`config.mk`:
```
export PLATFORM = asap7
export DESIGN_NAME = avalon_divw
export DESIGN_NICKNAME = d
export VERILOG_FILES = /design/src/rtl/avalon_divw.sv
export SDC_FILE = /design/constraint.sdc
export NUM_CORES = 1
export LEC_CHECK = 0
export ABC_AREA = 1
export CORE_MARGIN = 2
export CORE_UTILIZATION = 45
export CORNER = BC
export DETAILED_ROUTE_END_ITERATION = 16
export DONT_BUFFER_PORTS = 1
export GPL_TIMING_DRIVEN = 1
export PLACE_DENSITY_LB_ADDON = 0.25
export SYNTH_ARGS = -nofsm -noshare
export SYNTH_HDL_FRONTEND = slang
export SYNTH_SLANG_ARGS = --single-unit
```
`constraint.sdc`:
```
# times in ps, capacitances in fF
create_clock -name clk -period 525 [get_ports clk]
set_clock_uncertainty 5 [all_clocks]
set_input_delay 52.5 -clock clk [delete_from_list [all_inputs] [get_ports clk]]
set_output_delay 52.5 -clock clk [all_outputs]
set_load 5 [all_outputs]
```
`src/rtl/avalon_divw.sv`:
```
// rtl/avalon_divw.sv - Avalon-MM iterative restoring divider peripheral
// Optional signed mode is compiled in when DIV_SIGNED_EN is defined.
module avalon_divw #(
  parameter int W = 32
) (
  input  logic        clk,
  input  logic        reset,
  input  logic [2:0]  s_address,
  input  logic [3:0]  s_byteenable,
  input  logic        s_chipselect,
  input  logic        s_write,
  input  logic [31:0] s_writedata,
  output logic [31:0] s_readdata,
  output logic        irq,
  output logic        busy
);
  localparam int CW = $clog2(W + 1);

  typedef enum logic [1:0] {S_IDLE, S_OP, S_FIX} state_t;

  state_t        state_q;
  logic [W-1:0]  dvnd_q, dvsr_q, quo_q, rmd_q;
  logic [W-1:0]  acc_q, div_q, rem_q;
  logic [CW-1:0] cnt_q;
  logic          mode_q, zero_q;
  logic          done_q, dbz_q, ovr_q, irq_en_q;

  logic          wr, start, clr_wr, sgn_req;
  logic [31:0]   wmask, dvnd_m, dvsr_m;
  logic [W-1:0]  dvnd_d, dvsr_d;
  logic [W-1:0]  dvnd_mag, dvsr_mag, quo_res, rmd_res;
  logic [W:0]    rem_sh, diff;

  assign wr     = s_write & s_chipselect;
  assign start  = wr && (s_address == 3'd2) && s_writedata[0];
  assign clr_wr = wr && (s_address == 3'd6);

  // Byte-lane merge at 32 bits, then truncate so bits above W never stick.
  assign wmask  = {{8{s_byteenable[3]}}, {8{s_byteenable[2]}},
                   {8{s_byteenable[1]}}, {8{s_byteenable[0]}}};
  assign dvnd_m = (32'(dvnd_q) & ~wmask) | (s_writedata & wmask);
  assign dvsr_m = (32'(dvsr_q) & ~wmask) | (s_writedata & wmask);
  assign dvnd_d = dvnd_m[W-1:0];
  assign dvsr_d = dvsr_m[W-1:0];

`ifdef DIV_SIGNED_EN
  logic dvnd_neg, dvsr_neg, negq_q, negr_q;

  assign sgn_req  = s_writedata[1];
  assign dvnd_neg = sgn_req & dvnd_q[W-1];
  assign dvsr_neg = sgn_req & dvsr_q[W-1];
  assign dvnd_mag = dvnd_neg ? -dvnd_q : dvnd_q;
  assign dvsr_mag = dvsr_neg ? -dvsr_q : dvsr_q;
  assign quo_res  = negq_q ? -acc_q : acc_q;
  assign rmd_res  = negr_q ? -rem_q : rem_q;

  always_ff @(posedge clk or posedge reset) begin
    if (reset) begin
      negq_q <= 1'b0;
      negr_q <= 1'b0;
    end else if (start && state_q == S_IDLE) begin
      negq_q <= dvnd_neg ^ dvsr_neg;
      negr_q <= dvnd_neg;
    end
  end
`else
  assign sgn_req  = 1'b0;
  assign dvnd_mag = dvnd_q;
  assign dvsr_mag = dvsr_q;
  assign quo_res  = acc_q;
  assign rmd_res  = rem_q;
`endif

  assign rem_sh = {rem_q, acc_q[W-1]};
  assign diff   = rem_sh - {1'b0, div_q};

  always_ff @(posedge clk or posedge reset) begin
    if (reset) begin
      state_q  <= S_IDLE;
      dvnd_q   <= '0;
      dvsr_q   <= '0;
      quo_q    <= '0;
      rmd_q    <= '0;
      acc_q    <= '0;
      div_q    <= '0;
      rem_q    <= '0;
      cnt_q    <= '0;
      mode_q   <= 1'b0;
      zero_q   <= 1'b0;
      done_q   <= 1'b0;
      dbz_q    <= 1'b0;
      ovr_q    <= 1'b0;
      irq_en_q <= 1'b0;
    end else begin
      if (wr && s_address == 3'd0) dvnd_q <= dvnd_d;
      if (wr && s_address == 3'd1) dvsr_q <= dvsr_d;
      if (wr && s_address == 3'd7) irq_en_q <= s_writedata[0];

      // Set terms are ORed after the clear so a coincident set wins.
      done_q <= (state_q == S_FIX) | (done_q & ~(clr_wr & s_writedata[1]));
      dbz_q  <= (state_q == S_FIX && zero_q) | (dbz_q & ~(clr_wr & s_writedata[2]));
      ovr_q  <= (start && state_q != S_IDLE) | (ovr_q & ~(clr_wr & s_writedata[3]));

      case (state_q)
        S_IDLE: begin
          if (start) begin
            mode_q <= sgn_req;
            zero_q <= (dvsr_q == '0);
            rem_q  <= '0;
            cnt_q  <= CW'(W);
            if (dvsr_q == '0) begin
              acc_q   <= dvnd_q;
              state_q <= S_FIX;
            end else begin
              acc_q   <= dvnd_mag;
              div_q   <= dvsr_mag;
              state_q <= S_OP;
            end
          end
        end
        S_OP: begin
          rem_q <= diff[W] ? rem_sh[W-1:0] : diff[W-1:0];
          acc_q <= {acc_q[W-2:0], ~diff[W]};
          cnt_q <= cnt_q - CW'(1);
          if (cnt_q == CW'(1)) state_q <= S_FIX;
        end
        S_FIX: begin
          quo_q   <= zero_q ? '1 : quo_res;
          rmd_q   <= zero_q ? acc_q : rmd_res;
          state_q <= S_IDLE;
        end
        default: state_q <= S_IDLE;
      endcase
    end
  end

  always_comb begin
    s_readdata = '0;
    case (s_address)
      3'd0: s_readdata = 32'(dvnd_q);
      3'd1: s_readdata = 32'(dvsr_q);
      3'd2: s_readdata = {30'd0, mode_q, 1'b0};
      3'd3: s_readdata = 32'(quo_q);
      3'd4: s_readdata = 32'(rmd_q);
      3'd5: s_readdata = {28'd0, ovr_q, dbz_q, done_q, state_q == S_IDLE};
      3'd7: s_readdata = {31'd0, irq_en_q};
      default: s_readdata = '0;
    endcase
  end

  assign irq  = done_q & irq_en_q;
  assign busy = (state_q != S_IDLE);
endmodule

```
# ---- Word level (Yosys, flattened, before mapping)
# Index checks and enable logic that the tools add are counted.
dict set report totals {
  ff_bits 237
  input_bits 43
  elab_cells 81
}
dict set report classes {
  addsub 2
  n_reduce_logical 17
  muxes 14
  bitwise 22
  eq_ne 12
}
# cell n
set ops {}
lappend ops {{case mux 32 bit (6 select lines)} 1}
lappend ops {{two-way mux 32 bit} 5}
lappend ops {{case mux 32 bit (2 select lines)} 2}
lappend ops {{AND 32 bit} 3}
lappend ops {{bitwise OR 32 bit} 2}
lappend ops {{subtractor 33 x 32 -> 33 bit} 1}
lappend ops {{zero test 32 bit} 1}
lappend ops {{NOT 32 bit} 1}
lappend ops {{equality test 3 bit, second input constant} 4}
lappend ops {{case mux 6 bit (2 select lines)} 1}
lappend ops {{AND 1 bit} 8}
lappend ops {{logical AND 1 bit} 8}
lappend ops {{equality test 3 x 2 -> 1 bit, second input constant} 2}
lappend ops {{equality test 6 x 1 -> 1 bit, second input constant} 1}
lappend ops {{two-way mux 2 bit} 3}
lappend ops {{two-way mux 6 bit} 1}
lappend ops {{AND reduction 2 bit} 3}
lappend ops {{subtractor 6 x 1 -> 6 bit, second input constant} 1}
lappend ops {{NOT 1 bit} 5}
lappend ops {{!= test 2 bit, second input constant} 2}
lappend ops {{case mux 2 bit (2 select lines)} 1}
lappend ops {{nonzero test 2 bit} 2}
lappend ops {{equality test 3 x 1 -> 1 bit, second input constant} 1}
lappend ops {{zero test 3 bit} 1}
lappend ops {{5 further kinds} 7}

# ---- Logic depth before layout (Yosys ltp)
# Gate-level depths: netlist (run 1).
dict set report logic_depth {
  ltp_word 6
  mapped_depth 15
  depth_no_buf 14
}

# ---- Worst setup path before layout (run 1)
# No wires, ideal clock.
dict set report synth_path {
  kind {register to register}
  from {register div_q[0]}
  to {register rem_q[22]}
  n_path_buf 1
  setup_ps 15.1
  period_less_slack_ps 270.5
  path_stages_with_launch 16
  arrival_ps 250.4
  slack_ps 254.5
  required_ps 504.9
  cell_sequence {DFFASRHQNx1 > INVx1 > NAND2x1 > INVx1 > FAx1 > INVx1 > NOR2x1 > OAI21x1 > OAI21x1 > NAND2x1 > AOI21x1 > OAI21x1 > NAND2x2 > BUFx12f > OAI21x1 > OAI21x1}
}
dict set report synth_between {
  elab_chain_len 3
}
# element line_no
set synth_rtl {}
lappend synth_rtl {{from (decl)} 23} ;# logic [W-1:0] acc_q, div_q, rem_q;
lappend synth_rtl {{from (signal assigned)} 116} ;# div_q <= dvsr_mag;
lappend synth_rtl {{subtractor 33 x 32 -> 33 bit} 75} ;# assign diff = rem_sh - {1'b0, div_q};
lappend synth_rtl {{two-way mux 32 bit} 122} ;# rem_q <= diff[W] ? rem_sh[W-1:0] : diff[W-1:0];
lappend synth_rtl {{case mux 32 bit (2 select lines)} 104} ;# case (state_q)
lappend synth_rtl {{to (signal assigned)} 122}
lappend synth_rtl {{to (decl)} 23}
# Every way passes these cells.
# A chain may end at the register's enable or synchronous reset.

# ---- Worst setup path in the final report (run 1)
dict set report layout_path {
  from {register rem_q[18]}
  to {register rem_q[9]}
}
dict set report layout_between {
  elab_chain_len 3
}
# element line_no
set layout_rtl {}
lappend layout_rtl {{subtractor 33 x 32 -> 33 bit} 75}
lappend layout_rtl {{two-way mux 32 bit} 122}
lappend layout_rtl {{case mux 32 bit (2 select lines)} 104}
# Every way passes these cells.

==> impl_metrics.tcl, run 1 <==
set metrics [dict create \
    cts.sink_count 237 \
    hold_path.class "primary input to async pin" \
    layoutNonFillerInstCount 2090 \
    finalNetCount 1963 \
    synth.distinct_cells 40 \
    maxClockFrequency_ghz 2.92 \
    critPathMaxFanout 19 \
    design.die.area_um2 694 \
    floorplan.core_area_um2 493 \
    highest_cell_delay_on_the_worst_timing_path_ps 55 \
    drt_iter0_markers 525 \
    postCtsSetupBuffers 0 \
    yosysTopAreaCellShare_pct 40.0 \
    cp_data_arrival_time_ps 384 \
    grt_max_degree 66 \
    tritoncts "done" \
    detail_route.vias_per_cell 7.60 \
    grt_first_pass_wirelength_um 7950 \
    final_antenna_net_count 0 \
    critical_path.endpoint_type "flop" \
    layout-drive-gt1-share_pct 13.1 \
    cp-start-kind "flop" \
    place_inst 2033 \
    asyncSetResetFlopFracSynth_pct 100 \
    drt_pass1_iterations 4 \
    cts_max_level 1 \
    clk_buf_depth 3 \
    timing.setup.tns_ps 0 \
    synth-main-ff-cell "DFFASRHQNx1_ASAP7_75t_R" \
    drt_wl_total_um 5240 \
    finalHoldViolCount 0 \
    setup_repair_after_global_routing_missed_its_margin "no" \
    critical_path.cell_chain "INVx3, NAND2x1, NAND2x2, NOR2x2, NAND2x2, INVx3, NAND2x2, NOR2x2, OAI21x1, NAND3x1, NAND2x1, BUFx3, NOR2x1, OAI21x1" \
    clock_transition_time_at_the_flip_flop_clock_pins_of_the_worst_setup_and_hold_paths_ps 15 \
    synth_area_leaders "DFFASRHQNx1_ASAP7_75t_R (40%), OAI21x1_ASAP7_75t_R (8.2%), NOR2x1_ASAP7_75t_R (7.8%)" \
    start_util_pct 45.6 \
    cp_common_cell "NAND2x2_ASAP7_75t_R" \
    total_number_of_vias 15900 \
    share_of_synthesized_area_occupied_by_flip_flops_and_latches_pct 40.0 \
    gr-usage-all-layers_pct 8.89 \
    power.density_cell_area_nw_per_um2 16200 \
    fp.dieH_um 26.3 \
    yosys_warnings 1 \
    worst_skew_pair.late_latency_ps 68 \
    final_max_slew_viols 0 \
    worst_slew_margin_rel_pct 26.1 \
    rows 82 \
    cts_buffers 15 \
    chipWidth_um 26.3 \
    io_pins 77 \
    status "finished clean" \
    wl_per_cell_um 2.51 \
    post_synthesis_cell_area_um2 224 \
    number_of_fill_cells 2640 \
    port_buffers 0 \
    utilization_after_layout_pct 49.1 \
    hold_ws_ps 1.76 \
    tightestPinTransition_ps 237 \
    timing_worst_setup_path_type "flop to flop" \
    number_of_global_route_vias_before_repair 14200 \
    power.ir.vdd_worst_uv 6170 \
    grt_overflow_total 0 \
    antenna_diode_count 0 \
    placer_congestion 0.585 \
    syn_area_per_cell_um2 0.132 \
    synth-seq-cells 237 \
    postSynthCellCount 1700 \
    synthDominantAreaCellType "DFFASRHQNx1_ASAP7_75t_R" \
    final_min_period_over_clock_period_pct 65.2 \
    drt_drc_violations_left 0 \
    maxCapViolations 0 \
    worst_path_max_delay_cell "DFFASRHQNx1_ASAP7_75t_R" \
    clock_tree.root_cell "BUFx8_ASAP7_75t_R" \
    period_minus_slack_ps 342 \
    power_leakage_nw 116 \
    syn2layout_area_growth_pct 7.72 \
    dp.final_hpwl_um 3730 \
    setup_viol 0 \
    critical_path_required_ps 567 \
]
==> power breakdown <==
group | switching [mW] | internal (mW) | leakage, nW
Clock | 0.260 | 0.278 | 5.52
Combinational | 1.32 | 0.854 | 83.5
Sequential | 0.223 | 0.970 | 26.7
==> synth_stat cells, drive strengths merged (31+ instances only) <==
| library cell | number |
|---|---|
| AND3 | 31 |
| AO21 | 163 |
| AO22 | 36 |
| AO221 | 35 |
| AOI21 | 72 |
| BUF | 79 |
| DFFASRHQN | 237 |
| INV | 293 |
| NAND2 | 211 |
| NOR2 | 209 |
| OA21 | 51 |
| OAI21 | 158 |
| XOR2 | 38 |
==> placed cells by master (no fill, tap or decap), types with 26 or more instances in the layout <==
cell type                Yosys  final
AO221x1_ASAP7_75t_R         35     35
XNOR2x2_ASAP7_75t_R         26     26
OA21x2_ASAP7_75t_R          51     51
NOR2x1_ASAP7_75t_R         200    199
AO22x1_ASAP7_75t_R          36     36
BUFx2_ASAP7_75t_R           67     33
TIEHIx1_ASAP7_75t_R          1    237
AOI21x1_ASAP7_75t_R         72     72
NAND2x1_ASAP7_75t_R        197    196
AO21x1_ASAP7_75t_R         162    162
DFFASRHQNx1_ASAP7_75t_R    237    237
INVx1_ASAP7_75t_R          278    274
OAI21x1_ASAP7_75t_R        158    158
XOR2x2_ASAP7_75t_R          38     38
AND3x1_ASAP7_75t_R          31     31
==> final timing paths <==
check,to,start,slack (ps),depth (start not counted)
min in group clk,dvnd_mag[1],s_writedata[1],3,3
max,rem_q[9],rem_q[18],183,14
min,quo_q[16],reset,2,2
max reg2reg,rem_q[9],rem_q[18],183,14
min reg2reg,ovr_q,ovr_q,33,1
max in group asynchronous,ovr_q,reset,382,3
==> logic make-up after synthesis <==
family	after synthesis	synth area share (%)
AND/OR/NAND/NOR	477	19.5
XOR/XNOR	65	4.65
flip-flops	237	40.0
buffers and inverters	372	9.02
other	1	0.0195
adder cells (fa/ha/maj)	1	0.0909
AO/OA/AOI/OAI	547	26.7
==> sequential cells by signal, summed over array words and instances, names as in the netlist <==
name	flops
acc_q	32
cnt_q	6
dbz_q	1
div_q	32
done_q	1
dvnd_mag	32
dvsr_mag	32
irq_en_q	1
ovr_q	1
quo_q	32
rem_q	32
rmd_q	32
state_q	2
zero_q	1
==> final cells by class <==
type	count	area (µm²)	share of cell area [%]
Timing Repair Buffer	45	3.51	1.45
Inverter	293	13.2	5.44
Multi-Input combinational cell	1090	114	47.3
Clock inverter	6	0.656	0.271
Sequential cell	237	89.8	37.2
Tap cell	164	4.78	1.98
Clock buffer	18	5.02	2.07
Tie cell	237	10.4	4.29
==> timing repair <==
item / in CTS / in global routing
resized for setup: 0 / 0
hold endpoints to repair: 87 / 1
hold buffers: 32 / 1
setup endpoints to repair: 0 / 0
==> through the flow <==
stage / power, mW / instance area, µm² / setup slack [ps]
floorplan: 3.20 / 235 / 17.2
global placement: 3.35 / 234 / 190
detailed placement: 3.37 / 234 / 190
CTS: 3.91 / 242 / 184
global route: 4.04 / 242 / 171
finish: 3.91 / 242 / 183
==> critical path: cells and delay by family (launching register included) <==
family	cells	cell delay, ps
simple gates	9	159
buf+inv	3	68
flops	1	55
compound gates	2	23
==> per-layer routing <==
| metal | global-route usage (%) | wire (µm) |
|---|---|---|
| M4 | 2.18 | 574 |
| M7 | 0 | 0 |
| M2 | 21.4 | 1980 |
| M3 | 18.1 | 2550 |
| M5 | 1.50 | 125 |
| M6 | 0 | 0 |
Power figures use the tool's default switching activity.
==> run 2: changes to the inputs <==
clock period = 290 ps   (was 525 ps; I/O delays follow)
==> run 2 against run 1 <==
  * Global-route usage grew 0.48 points
  * Critical path depth shrank 1
  * Setup slack lost 180 ps
  * Critical endpoint is now rem_q[25]
==> impl_metrics.tcl, run 2 (synthesis results as in run 1) <==
set metrics [dict create \
    final_antenna_net_count 0 \
    critPathMaxFanout 17 \
    hold_depth 3 \
    cp_data_arrival_time_ps 328 \
    floorplan.core_area_um2 493 \
    final_max_slew_viols 0 \
    gr-usage-all-layers_pct 9.36 \
    critical_path.endpoint_type "flop" \
    rrSetupSlack_ps 7 \
    antenna_diode_count 0 \
    design.die.area_um2 694 \
    cts_resized 0 \
    grt_overflow_total 0 \
    start_util_pct 45.6 \
    total_number_of_vias 16700 \
    tritoncts "done" \
    layoutNonFillerInstCount 2276 \
    cp-start-kind "flop" \
    detail_route.vias_per_cell 7.34 \
    layout-drive-gt1-share_pct 20.7 \
    cts_max_level 1 \
    most_common_cell_after_layout_fill_and_taps_aside "INVx1_ASAP7_75t_R" \
    placer_congestion 0.585 \
    grt_first_pass_wirelength_um 8390 \
    finalHoldViolCount 0 \
    grt_max_degree 66 \
    maxCapViolations 0 \
    pre_cts_slack_ps 11.2 \
    cts.sink_count 237 \
    timing.rr.end "rem_q[25]" \
    timing_worst_setup_path_type "flop to flop" \
    setup_viol 0 \
    number_of_global_route_vias_before_repair 14900 \
    drt_iter0_markers 423 \
    period_minus_slack_ps 283 \
    power_leakage_nw 127 \
    min_to "dvsr_mag[4]" \
    cts_buffers 15 \
    hold_path.class "primary input to flop" \
    setup_repair_after_global_routing_missed_its_margin "yes" \
    fp.dieH_um 26.3 \
    port_buffers 0 \
    place_inst 2073 \
    reg2reg_from "acc_q[31]" \
    timing.setup.tns_ps 0 \
    chipWidth_um 26.3 \
    r2r.worst_path.cells 13 \
    tightestPinTransition_ps 186 \
    status "finished clean" \
    maxClockFrequency_ghz 3.53 \
    wl_per_cell_um 2.41 \
    syn2layout_area_growth_pct 14.5 \
    finalNetCount 2148 \
    io_pins 77 \
    clock_transition_time_at_the_flip_flop_clock_pins_of_the_worst_setup_and_hold_paths_ps 15 \
    clock_tree.root_cell "BUFx8_ASAP7_75t_R" \
    drt_pass1_iterations 4 \
    layout.cells.most_common_list "INVx1_ASAP7_75t_R (274), DFFASRHQNx1_ASAP7_75t_R (237), TIEHIx1_ASAP7_75t_R (237)" \
    power.ir.vdd_worst_uv 8110 \
    clk_buf_depth 3 \
    worst_skew_pair.late_latency_ps 67 \
    drt_drc_violations_left 0 \
    final_min_period_over_clock_period_pct 97.6 \
    power.density_cell_area_nw_per_um2 28300 \
    dp.final_hpwl_um 3940 \
    worst_slew_margin_rel_pct 41.9 \
    drt_wl_total_um 5500 \
    postLayoutSetupSlackWorst_ps 6.92 \
    min-delay-start "s_byteenable[0]" \
    rows 82 \
    critical_path_required_ps 335 \
    power.total_mw 7.28 \
]
run 2: worst max-delay path by stage:
| stage | from | endpoint | slack (ps) | cells after the start |
|---|---|---|---|---|
| detailed placement | acc_q[31] | rem_q[25] | 11 | 13 |
| global placement | acc_q[31] | rem_q[25] | 14 | 13 |
| floorplan | div_q[0] | rem_q[22] | 20 | 15 |
| finish | acc_q[31] | rem_q[25] | 7 | 13 |
| CTS | acc_q[31] | rem_q[25] | 7 | 13 |
| global route | div_q[0] | rem_q[25] | -2 | 14 |
run 2: timing repair:
item                       in CTS  in global routing
setup endpoints to repair       0                  3
hold buffers                  168                  0
setup buffers                   0                 10
hold endpoints to repair      127                  0
run 2: cell type report:
class                      instances  area, µm²
fill                            2477        236
multi-input combinational       1090        114
sequential                       237       89.8
timing repair buffer             230       18.5
inverter                         293       13.2
tie                              237       10.4
clock buffer                      22       5.19
tap                              164       4.78
clock inverter                     3      0.569
run 2: stage by stage:
step / cell area (µm²) / hold slack [ps] / util [%]
after detailed placement: 238 / 26.8 / 48.3
after global routing: 257 / 1.82 / 52.2
final: 257 / 4.19 / 52.2
after global placement: 238 / 27.1 / 48.3
after floorplan: 235 / 31.3 / -
after CTS: 256 / 1.00 / 52.0
run 2: power by group:
part | internal, mW | switching [mW] | total [mW]
clock network | 0.500 | 0.462 | 0.962
logic | 1.70 | 2.49 | 4.19
registers | 1.76 | 0.376 | 2.13
total | 3.95 | 3.33 | 7.28
run 2: worst max-delay path: stages (launching register included):
cell and delay (ps):
DFFASRHQNx1_ASAP7_75t_R 49, NAND2x1_ASAP7_75t_R 16, INVx1_ASAP7_75t_R 12, FAx1_ASAP7_75t_R 26, NAND2x1_ASAP7_75t_R 15, AOI21x1_ASAP7_75t_R 16, NAND2x1_ASAP7_75t_R 9, AOI21x1_ASAP7_75t_R 14
OAI21x1_ASAP7_75t_R 17, NAND3x2_ASAP7_75t_R 17, NAND2x2_ASAP7_75t_R 11, BUFx6f_ASAP7_75t_R 21, AND2x2_ASAP7_75t_R 23, OAI21x1_ASAP7_75t_R 8
run 2: metal layers:
| layer | global-route usage, % | wire (µm) |
|---|---|---|
| M3 | 19.3 | 2730 |
| M7 | 0 | 0 |
| M4 | 2.21 | 653 |
| M6 | 0 | 0 |
| M2 | 22.6 | 2000 |
| M5 | 1.38 | 113 |
==> run 3: changes to the inputs <==
ABC_AREA = 0   (was 1)
BUFFER_PORTS_ARGS = -buffer_cell BUFx4_ASAP7_75t_R   (was unset)
CAP_MARGIN = 20   (was unset)
DONT_BUFFER_PORTS = unset   (was 1)
==> run 3 against run 2 <==
  * The flow now finishes with violations (setup timing)
  * Utilization grew 3.3 points
  * Fmax shrank 12%
  * Combinational power shrank 89%
  * Routed wire length grew 1.1%
  * Die area shrank 6.0%
==> impl_metrics.tcl, run 3 <==
set metrics [dict create \
    clock_transition_time_at_the_flip_flop_clock_pins_of_the_worst_setup_and_hold_paths_ps 18 \
    post_synthesis_cell_area_um2 209 \
    floorplan.core_area_um2 457 \
    min_to "dvsr_mag[25]" \
    timing_worst_setup_path_type "flop to flop" \
    grt_first_pass_wirelength_um 8400 \
    yosys_warnings 1 \
    clock_tree.root_cell "BUFx8_ASAP7_75t_R" \
    chipWidth_um 25.5 \
    period_minus_slack_ps 322 \
    share_of_synthesized_area_occupied_by_flip_flops_and_latches_pct 43.0 \
    detail_route.vias_per_cell 7.84 \
    final_min_period_over_clock_period_pct 111 \
    worst_skew_pair.late_latency_ps 67 \
    cp-start-kind "flop" \
    sequential_cell_area_um2 89.8 \
    synth-seq-cells 237 \
    maxClockFrequency_ghz 3.11 \
    final_max_slew_viols 0 \
    failed_checks "setup timing" \
    timing.rr.end "rem_q[5]" \
    grt_overflow_total 0 \
    rrSetupSlack_ps -32 \
    drt_drc_violations_left 0 \
    placer_congestion 0.588 \
    yosysMostFrequentCell "DFFASRHQNx1_ASAP7_75t_R" \
    r2r.worst_path.cells 13 \
    asyncSetResetFlopFracSynth_pct 100 \
    final_antenna_net_count 0 \
    number_of_global_route_vias_before_repair 14800 \
    critPathMaxFanout 8 \
    maxCapViolations 0 \
    total_number_of_vias 16800 \
    syn2layout_area_growth_pct 21.6 \
    wl_per_cell_um 2.60 \
    number_of_fill_cells 2354 \
    worst_path_max_delay_cell "DFFASRHQNx1_ASAP7_75t_R" \
    critical_path.endpoint_type "flop" \
    dp.final_hpwl_um 4040 \
    synth_area_leaders "DFFASRHQNx1_ASAP7_75t_R (43%), AO21x1_ASAP7_75t_R (8.7%), OA211x2_ASAP7_75t_R (4.8%)" \
    antenna_diode_count 0 \
    yosysTopAreaCellShare_pct 43.0 \
    drt_iter0_markers 479 \
    tritoncts "done" \
    cp_top_family "compound AO/OA/AOI/OAI gates" \
    synthDominantAreaCellType "DFFASRHQNx1_ASAP7_75t_R" \
    fp.dieH_um 25.5 \
    reg2reg_from "div_q[0]" \
    cp_data_arrival_time_ps 365 \
    postLayoutSetupSlackWorst_ps -31.7 \
    io_pins 77 \
    layoutNonFillerInstCount 2136 \
    fin_area_um2 254 \
    finalHoldViolCount 0 \
    gr-usage-all-layers_pct 10.0 \
    synth.distinct_cells 44 \
    start_util_pct 45.7 \
    setup_viol 33 \
    worst_slew_margin_rel_pct 20.9 \
    critical_path.cell_chain "INVx1, AND2x2, FAx1, MAJx2, OA211x2, OA21x2, AOI211x1, OR3x1, AO211x2, BUFx6f, AND2x4, XNOR2x1, AO32x1" \
    design.die.area_um2 652 \
    drt_pass1_iterations 4 \
    clk_buf_depth 3 \
    multiInputGateArea_um2 104 \
    tightestPinTransition_ps 253 \
    synth_common_cells "DFFASRHQNx1_ASAP7_75t_R (237), AO21x1_ASAP7_75t_R (207), INVx1_ASAP7_75t_R (175)" \
    finalNetCount 2015 \
    grt_max_degree 86 \
    power.ir.vdd_worst_uv 6270 \
    drt_wl_total_um 5550 \
    postSynthCellCount 1467 \
    hold_depth 4 \
    port_buffers 76 \
    status "complete, but fails checks" \
    highest_cell_delay_on_the_worst_timing_path_ps 45 \
    timing.setup.tns_ps -817 \
    place_inst 2019 \
    synth-main-ff-cell "DFFASRHQNx1_ASAP7_75t_R" \
    layout-drive-gt1-share_pct 36.3 \
    layout.cells.most_common_list "DFFASRHQNx1_ASAP7_75t_R (237), TIEHIx1_ASAP7_75t_R (237), AO21x1_ASAP7_75t_R (207)" \
    critical_path_required_ps 333 \
    hold_path.class "primary input to flop" \
    min-delay-start "s_writedata[25]" \
    cts_buffers 14 \
    rows 79 \
    syn_area_per_cell_um2 0.142 \
    cts_max_level 1 \
    critical_path_buf_inv_count 2 \
    setup_repair_after_global_routing_missed_its_margin "yes" \
    placed_cell_area_um2 240 \
    power_leakage_nw 159 \
    power.density_cell_area_nw_per_um2 9970 \
    cts.sink_count 237 \
]
## run 3: cell types whose count changed after synthesis, moves of 45 or more
cell | before | now
OA211x2_ASAP7_75t_R | 13 | 86
OA21x2_ASAP7_75t_R | 51 | 98
NOR2x1_ASAP7_75t_R | 200 | 9
INVx1_ASAP7_75t_R | 278 | 175
AND2x2_ASAP7_75t_R | 8 | 58
AO21x1_ASAP7_75t_R | 162 | 207
NAND2x1_ASAP7_75t_R | 197 | 90
OAI21x1_ASAP7_75t_R | 158 | 9
## run 3: per-layer routing
layer	vias to the layer above	track usage (%)	routed length (µm)
M2	9407	23.8	1910
M1	5912	-	-
M3	1311	21.4	2810
M7	-	0	0
M5	2	1.45	122
M4	124	2.03	711
M6	0	0	0
## run 3: timing repair
action / CTS / global route
hold buffers: 76 / 7
setup buffers: 8 / 4
gates resized for setup: 16 / 3
setup endpoints to repair: 33 / 33
hold endpoints to repair: 91 / 17
cloned: 2 / 0
pin swaps: 40 / 16
## run 3: worst max-delay path by stage
| stage | from | end | cells after the start |
|---|---|---|---|
| finish | div_q[0] | rem_q[5] | 13 |
| global route | div_q[0] | rem_q[5] | 13 |
| CTS | div_q[0] | rem_q[5] | 13 |
| detailed placement | div_q[0] | rem_q[9] | 13 |
| global placement | div_q[0] | rem_q[9] | 13 |
| floorplan | div_q[0] | rem_q[11] | 13 |
## run 3: kinds of logic after synthesis
group                    Yosys count  synth area share (%)
adder cells (fa/ha/maj)           18                  1.17
AO/OA/AOI/OAI                    572                  29.8
buffers and inverters            274                  7.40
AND/OR/NAND/NOR                  300                  13.5
other                              1                0.0210
flip-flops                       237                  43.0
XOR/XNOR                          65                  5.07
## run 3: report_power, final
group	internal [mW]	switching, mW	total [mW]
combinational	0.232	0.248	0.480
sequential	1.01	0.0668	1.07
clock	0.532	0.446	0.977
## run 3: tightest hold or removal path: cells and delay by family
kind | cells | cell delay, ps
buffers and inverters | 3 | 41
AO/OA/AOI/OAI | 1 | 16
## run 3: through the flow
stage                     power (mW)  hold WS (ps)  util [%]  setup WS, ps
after detailed placement        1.54          35.6      52.5         -26.3
after CTS                       2.52         0.426      55.3         -29.3
final                           2.53          2.30      55.5         -31.7
after global routing            2.59         0.349      55.5         -37.5
after global placement          1.54          35.9      52.5         -21.1
after floorplan                 1.43          28.9         -         -32.5
## run 3: cell type report
| type | instances | area share [%] |
|---|---|---|
| clock buffers | 21 | 2.17 |
| clock inverters | 2 | 0.0574 |
| inverters | 176 | 3.07 |
| multi-input cells | 956 | 41.0 |
| flip-flops and latches | 237 | 35.4 |
| well taps | 158 | 1.82 |
| tie cells | 237 | 4.08 |
| repair buffers | 349 | 12.4 |
